--- src/rtl/sync_fifo_ex.sv ---
// sync_fifo_ex: single-clock FIFO with 2^ADDR_WIDTH usable words, fill count,
// almost-full/almost-empty thresholds, optional first-word-fall-through read
// mode and sticky overflow/underflow flags.
//
// Ports:
//   clk           rising-edge clock for all state
//   reset         synchronous active-high; clears pointers, count, flags, output
//   data_w/req_w  write data / write request (ignored while full)
//   full          count == 2^ADDR_WIDTH
//   almost_full   count >= AFULL_TH
//   data_r        read data (standard: registered RAM output; FWFT: head word)
//   req_r         read request (FWFT: pop of the head word)
//   empty         no readable word
//   almost_empty  count <= AEMPTY_TH
//   count         words held, including any prefetched FWFT words
//   overflow      sticky, set by req_w while full
//   underflow     sticky, set by req_r while empty
//   clear_err     clears overflow/underflow; a new set wins over the clear
module sync_fifo_ex #(
    parameter int unsigned DATA_WIDTH = 8,
    parameter int unsigned ADDR_WIDTH = 8,
    parameter int unsigned FWFT       = 0,
    parameter int unsigned AFULL_TH   = (1 << ADDR_WIDTH) - 4,
    parameter int unsigned AEMPTY_TH  = 4
) (
    input  logic                  clk,
    input  logic                  reset,
    input  logic [DATA_WIDTH-1:0] data_w,
    input  logic                  req_w,
    output logic                  full,
    output logic                  almost_full,
    output logic [DATA_WIDTH-1:0] data_r,
    input  logic                  req_r,
    output logic                  empty,
    output logic                  almost_empty,
    output logic [ADDR_WIDTH:0]   count,
    output logic                  overflow,
    output logic                  underflow,
    input  logic                  clear_err
);

    localparam int unsigned DEPTH = 1 << ADDR_WIDTH;
    localparam int unsigned CW    = ADDR_WIDTH + 1;
    localparam int unsigned PW    = ADDR_WIDTH + 1;

    localparam logic [CW-1:0] DEPTH_C  = CW'(DEPTH);
    localparam logic [CW-1:0] AFULL_C  = CW'(AFULL_TH);
    localparam logic [CW-1:0] AEMPTY_C = CW'(AEMPTY_TH);
    localparam bit            FWFT_MODE = (FWFT != 0);

    // Storage (behaves as a dual-port RAM with both ports on clk)
    logic [DATA_WIDTH-1:0] mem [DEPTH];

    // State registers
    logic [PW-1:0]         wp;
    logic [PW-1:0]         rp;
    logic [DATA_WIDTH-1:0] ram_q;   // RAM registered read data
    logic                  mid_v;   // FWFT: ram_q holds a prefetched word
    logic [DATA_WIDTH-1:0] head;    // FWFT: oldest word, presented on data_r
    logic                  head_v;

    // Next-state values
    logic                  we;
    logic                  rd_acc;
    logic                  ram_rd;
    logic                  ram_ne;
    logic                  mid_move;
    logic [PW-1:0]         wp_n;
    logic [PW-1:0]         rp_n;
    logic [CW-1:0]         count_n;
    logic                  mid_v_n;
    logic [DATA_WIDTH-1:0] head_n;
    logic                  head_v_n;
    logic                  empty_n;
    logic                  ovf_n;
    logic                  unf_n;

    // Acceptance, prefetch pipeline and next-state computation
    always_comb begin
        we       = 1'b0;
        rd_acc   = 1'b0;
        ram_rd   = 1'b0;
        mid_move = 1'b0;
        wp_n     = wp;
        rp_n     = rp;
        count_n  = count;
        mid_v_n  = mid_v;
        head_n   = head;
        head_v_n = head_v;
        empty_n  = empty;
        ram_ne   = (wp != rp);

        we = req_w & ~full;

        if (FWFT_MODE) begin
            rd_acc   = req_r & head_v;
            // Prefetched word advances when the head slot is free or being popped
            mid_move = mid_v & (~head_v | rd_acc);
            // Keep the prefetch stage busy so pops can stream one per clock
            ram_rd   = ram_ne & (~mid_v | mid_move);
            if (~head_v | rd_acc) begin
                head_v_n = mid_v;
                if (mid_v) begin
                    head_n = ram_q;
                end
            end
            mid_v_n = ram_rd | (mid_v & ~mid_move);
            empty_n = ~head_v_n;
        end else begin
            rd_acc = req_r & ~empty;
            ram_rd = rd_acc;
        end

        if (we) begin
            wp_n = wp + PW'(1);
        end
        if (ram_rd) begin
            rp_n = rp + PW'(1);
        end

        case ({we, rd_acc})
            2'b10:   count_n = count + CW'(1);
            2'b01:   count_n = count - CW'(1);
            default: count_n = count;
        endcase

        if (!FWFT_MODE) begin
            empty_n = (count_n == '0);
        end

        // Set wins over clear
        ovf_n = (req_w & full)  | (overflow  & ~clear_err);
        unf_n = (req_r & empty) | (underflow & ~clear_err);
    end

    // Control and status registers
    always_ff @(posedge clk) begin
        if (reset) begin
            wp           <= '0;
            rp           <= '0;
            count        <= '0;
            ram_q        <= '0;
            mid_v        <= 1'b0;
            head         <= '0;
            head_v       <= 1'b0;
            full         <= 1'b0;
            almost_full  <= 1'b0;
            empty        <= 1'b1;
            almost_empty <= 1'b1;
            overflow     <= 1'b0;
            underflow    <= 1'b0;
        end else begin
            wp           <= wp_n;
            rp           <= rp_n;
            count        <= count_n;
            mid_v        <= mid_v_n;
            head         <= head_n;
            head_v       <= head_v_n;
            full         <= (count_n == DEPTH_C);
            almost_full  <= (count_n >= AFULL_C);
            empty        <= empty_n;
            almost_empty <= (count_n <= AEMPTY_C);
            overflow     <= ovf_n;
            underflow    <= unf_n;
            if (ram_rd) begin
                ram_q <= mem[rp[ADDR_WIDTH-1:0]];
            end
        end
    end

    // RAM write port
    always_ff @(posedge clk) begin
        if (we && !reset) begin
            mem[wp[ADDR_WIDTH-1:0]] <= data_w;
        end
    end

    assign data_r = FWFT_MODE ? head : ram_q;

endmodule

--- config.mk ---
export PLATFORM = ihp-sg13g2
export DESIGN_NAME = sync_fifo_ex
export DESIGN_NICKNAME = d
export VERILOG_FILES = /design/src/rtl/sync_fifo_ex.sv
export SDC_FILE = /design/constraint.sdc
export NUM_CORES = 2
export LEC_CHECK = 0
export ABC_AREA = 1
export BUFFER_PORTS_ARGS = -buffer_cell sg13g2_buf_4
export CAP_MARGIN = 20
export CORE_MARGIN = 20
export CORE_UTILIZATION = 63
export CTS_BUF_LIST = sg13g2_buf_8
export DETAILED_ROUTE_END_ITERATION = 7
export PLACE_DENSITY = 0.83
export SETUP_SLACK_MARGIN = 0.02
export SLEW_MARGIN = 20
export SYNTH_ARGS = -nofsm -noshare
export SYNTH_HDL_FRONTEND = slang
export SYNTH_SLANG_ARGS = --single-unit
--- constraint.sdc ---
create_clock -name clk -period 2.1 [get_ports clk]
set_clock_uncertainty 0.1 [all_clocks]
set_input_delay 0.315 -clock clk [delete_from_list [all_inputs] [get_ports clk]]
set_output_delay 0.315 -clock clk [all_outputs]
set_load 0.01 [all_outputs]
**Yosys cells after proc, flatten, opt, wreduce, memory -nomap -nowiden**

Memories as Yosys holds them, arrays and structs flattened. A register that Yosys moved wholly into a read port is not among the register bits.
Cells that the tools add are included.

- Output and inout port bits: 23
- RAM bits: 2048
- Memories: 1
- Register bits after elaboration: 33
- Logic and storage cells: 36

Memories:

| memory | words | width | rd ports | clocked after memory_dff | write ports | line | source |
|---|---|---|---|---|---|---|---|
| mem | 256 | 8 | 1 | 1 | 1 | 52 | `logic [DATA_WIDTH-1:0] mem [DEPTH];` |

- Order comparisons: 2
- Add/sub/neg operators: 4
- Reductions and logical operators: 3
- Bitwise logic cells: 11
- Mux-type cells: 3
- Equal/unequal tests: 3

Operators by type and width:

| cell | number |
|---|---|
| 9-bit by 1-bit adder with 9-bit output, second input constant | 3 |
| 9-bit case mux with 2 select lines | 1 |
| 9-bit == test, second input constant | 1 |
| 9-bit by 8-bit >= comparator with 1-bit output, second input constant | 1 |
| 9-bit by 3-bit less-or-equal comparator with 1-bit output, second input constant | 1 |
| 9-bit logical NOT | 1 |
| 9-bit by 1-bit subtractor with 9-bit output, second input constant | 1 |
| 1-bit AND | 6 |
| 1-bit NOT | 3 |
| 2-bit by 1-bit == test with 1-bit output, second input constant | 1 |
| 2-bit == test, second input constant | 1 |
| 1-bit 2-to-1 mux | 2 |
| 1-bit OR | 2 |
| 1-bit logical AND | 1 |
| 1-bit logical NOT | 1 |

**Depth between registers and ports, before layout**

- Depth after elaboration: 5
- Gate-level depth with buffers: 23

**Worst setup path before layout**

OpenSTA, ideal clock, no wires.

- Kind: input-to-reg
- Start point: in req_r
- End point: reg full
- Stages on the path: 22
- Slack: 0.151 ns
- Data arrival time: 1.729 ns
- Path through: inv_2 nor2_2 buf_8 nand2_2 buf_16 nor2_1 inv_2 nand2_2 nand3_1 buf_4 nand3_1 buf_4 nand3_1 buf_4 nand3_1 buf_4 nand2_2 nand2_2 nand2_2 xor2_1 nand2b_2 nor2_2

- Longest elaborated chain between the ends: 4

RTL lines:

| element | line | source |
|---|---|---|
| from (decl) | 33 | `input logic req_r,` |
| 1-bit AND (*) | 110 | `rd_acc = req_r & ~empty;` |
| 2-bit by 1-bit == test with 1-bit output / 2-bit == test (equally long branches) | 121 | `case ({we, rd_acc})` |
| 9-bit case mux with 2 select lines (*) | 121 |  |
| 9-bit == test (*) | 159 | `full <= (count_n == DEPTH_C);` |
| to (signal assigned) | 159 |  |
| to (decl) | 30 | `output logic full,` |

Mark *: on every way between the ends. The rest lies on a longest branch, timed or not.
A chain may end at the register's enable or synchronous reset.

==> flow_metrics.env <==
export IMPL_slew_headroom_pct=77.9
export IMPL_antenna_found_initial=2
export IMPL_tritoncts="built"
export IMPL_die_x_um=576
export IMPL_port_buffers=35
export IMPL_final_antenna_net_count=0
export IMPL_first_iter_violations=7982
export IMPL_worst_setup_path_start_kind="flop"
export IMPL_hold_class="input port to flop"
export IMPL_ios=36
export IMPL_clock_sinks=2087
export IMPL_synth_distinct_cells=33
export IMPL_finalPower_mw=82.0
export IMPL_end_kind="flop"
export IMPL_clkTransAtPathRegs_ns=0.03
export IMPL_cp_max_fo=8
export IMPL_numCtsBuffers=342
export IMPL_max_stage_delay_ns=0.22
export IMPL_area_growth_pct=21.9
export IMPL_synthDominantCellAreaShare_pct=56.6
export IMPL_cp_arrival_ns=2.58
export IMPL_violations="max-fanout violations, negative setup slack"
export IMPL_avgViaCountPerCell=6.34
export IMPL_instances_no_fill=14800
export IMPL_crit_chain="buf_8 -> nor2_2 -> buf_8 -> buf_4 -> buf_2 -> a21oi_1 -> nand3_1 -> nand3_1 -> nand3_1 -> nand3_1 -> buf_4 -> nand3_1 -> nand3_1 -> and2_1 -> a21oi_2"
export IMPL_setup_viol=8
export IMPL_worst_pin_slew_ns=0.554
export IMPL_finalCritPeriodShare_pct=109
export IMPL_slew_viol_final=0
export IMPL_path_buf_inv=5
export IMPL_cp_common_cell="nand3_1"
export IMPL_die_h_um=576
export IMPL_slowest_stage="nand3_1"
export IMPL_fp_row_count=141
export IMPL_ys_ff_latch=2087
export IMPL_vias=93700
export IMPL_path_class="flop to flop"
export IMPL_post_route_drc_count=0
export IMPL_fin_ws_ns=-0.191
export IMPL_cts_root_buf="buf_8"
export IMPL_synth_seq_area_share_pct=56.6
export IMPL_finalNetCount=14800
export IMPL_core_mm2=0.285
export IMPL_syn_inst=11200
export IMPL_top_usage_layer="Metal2"
export IMPL_grt_first_pass_wirelength_um=673000
export IMPL_critical_path_top_delay_family="simple AND/OR/NAND/NOR gates"
export IMPL_hp_start="data_w[3]"
export IMPL_routabilityCongestion=0.526
export IMPL_clk_latency_ns=0.51
export IMPL_yosys_top_cells_area="dfrbpq_1 (57%), o21ai_1 (11%), nand2_1 (11%)"
export IMPL_p_leak_nw=5580
export IMPL_grt_max_degree=17
export IMPL_postSynthAreaPerCell_um2=16.1
export IMPL_r2r_end="data_r[7]"
export IMPL_ctsHtreeMaxLevel=6
export IMPL_dr_pass1_iters=7
export IMPL_antenna_cells=0
export IMPL_max_clock_freq_mhz=437
export IMPL_layout_drive_gt1_share_pct=11.1
export IMPL_wl_per_cell_um=30.8
export IMPL_metal2_usage_pct=41.2
export IMPL_max_clock_path_buffers=4
export IMPL_hold_path_cell_count=4
export IMPL_dieArea_mm2=0.331
export IMPL_yosys_area_top_type="dfrbpq_1"
export IMPL_grt_pass1_vias=89100
export IMPL_grt_ovfl_total=0
export IMPL_fill_cells=11400
export IMPL_dpl_cell_count=14400
export IMPL_dp_hpwl_um=345000
export IMPL_rsz0062_at_grt="yes"
export IMPL_multiInputGateArea_mm2=0.0672
export IMPL_synth_area_mm2=0.181
export IMPL_grt_use_metal4_pct=1.66
export IMPL_power_density_mw_per_mm2=372
export IMPL_vdd_drop_max_uv=12500
export IMPL_r2r_cells=15
export IMPL_routed_wl_um=456000
export IMPL_cap_violations=0
export IMPL_worstPathRequired_ns=2.39
export IMPL_use_metal3_pct=26.8
export IMPL_final_hold_violation_count=0
export IMPL_drv_fanout=1
export IMPL_initial_core_util_pct=63.4
export IMPL_yosysWarnings=1
export IMPL_ff_latch_area_mm2=0.102
export IMPL_r2r_start="rp[0]"
export IMPL_min_period_ns=2.29
export IMPL_status="complete, but fails checks"
export IMPL_grt_usage_pct=17.1
export IMPL_rrSetupSlack_ns=-0.19
export IMPL_hold_path_end="mem[233][3]"
export IMPL_nWellTaps=0
## where the power goes
group / total (mW) / internal [mW] / switching (mW)
sequential: 54.2 / 54.1 / 0.107
combinational: 4.88 / 1.64 / 3.24
clock: 22.9 / 12.5 / 10.4
total: 82.0 / 68.2 / 13.7
## through the flow
stage               hold slack, ns  setup WS [ns]  TNS, ns  util (%)  instance area [um^2]
floorplan                    0.165          0.151        0         -                196000
global placement             0.173         -0.344    -2.73      73.6                210000
detailed placement           0.178         -0.463    -6.20      73.6                210000
CTS                         0.0746         -0.145   -0.694      77.1                220000
global route                0.0647         -0.259    -1.88      77.2                220000
finish                       0.183         -0.191    -1.23      77.2                220000
## layout make-up
type	instances	share of cell area [%]
multi-input combinational	7823	30.5
sequential	2087	46.4
inverter	102	0.270
tie	2087	6.87
clock buffer	357	3.82
timing repair buffer	2318	12.1
clock inverter	1	0.00247
## state kept, by name (all words and copies together), names as in the netlist
signal / cells
almost_empty: 1
almost_full: 1
count: 9
data_r: 8
empty: 1
full: 1
mem: 2048
overflow: 1
rp: 8
underflow: 1
wp: 8
## synth_stat cells (all sizes together)
cell type  instances
nand2           2674
o21ai           2193
dfrbpq          2087
buf             1228
nand3           1178
nand2b           859
a21oi            377
a22oi            176
nor2             127
a221oi           104
inv              102
nor3              49
nor2b             42
and2              13
mux2              10
nand3b             7
a21o               6
xnor2              3
nor4               2
xor2               2
or2                1
tiehi              1
## how the worst max path moves through the flow
stage	cells past startpoint	slack, ns	start	end
6_report	15	-0.19	rp[0]	data_r[7]
5_1_grt	15	-0.26	rp[0]	data_r[6]
4_1_cts	17	-0.14	rp[0]	data_r[6]
3_5_place_dp	18	-0.46	rp[0]	data_r[2]
3_3_place_gp	15	-0.34	rp[0]	data_r[6]
2_1_floorplan	22	0.15	req_r	full
## timing repair
item / in CTS / in global routing
pin swaps: 83 / 63
hold endpoints to repair: 11 / 0
setup buffers: 26 / 9
hold buffers: 6 / 0
gates resized for setup: 161 / 60
setup endpoints to repair: 13 / 439
## cell families after synthesis
family | synth area share, %
AOI/OAI and AO/OA | 14.8
DFF | 56.6
buffers and inverters | 6.38
muxes | 0.100
xor gates and xnor gates | 0.0401
other | 0.00401
and+or+nand+nor | 22.1
## tightest hold or removal path, delay by kind of cell
kind | cells | cell delay (ns)
compound gates | 1 | 0.07
buf+inv | 3 | 0.37
## layer usage
layer | wire [um] | share of wire [%]
Metal3 | 195000 | 43
Metal5 | 2480 | 0.54
Metal2 | 214000 | 47
Metal4 | 44500 | 9.8
## layout by cell type, fill, tap and decap left out, drive strengths merged
cell type    count
a21o             6
a21oi          377
a221oi         104
a22oi          176
and2            13
buf           2669
dfrbpq        2087
dlygate4sd3      6
inv            103
mux2            10
nand2         2674
nand2b         859
nand3         1178
nand3b           7
nor2           127
nor2b           42
nor3            49
nor4             2
o21ai         2193
or2              1
tiehi         2087
xnor2            3
xor2             2
No activity file was read; power rests on OpenSTA's default activity.
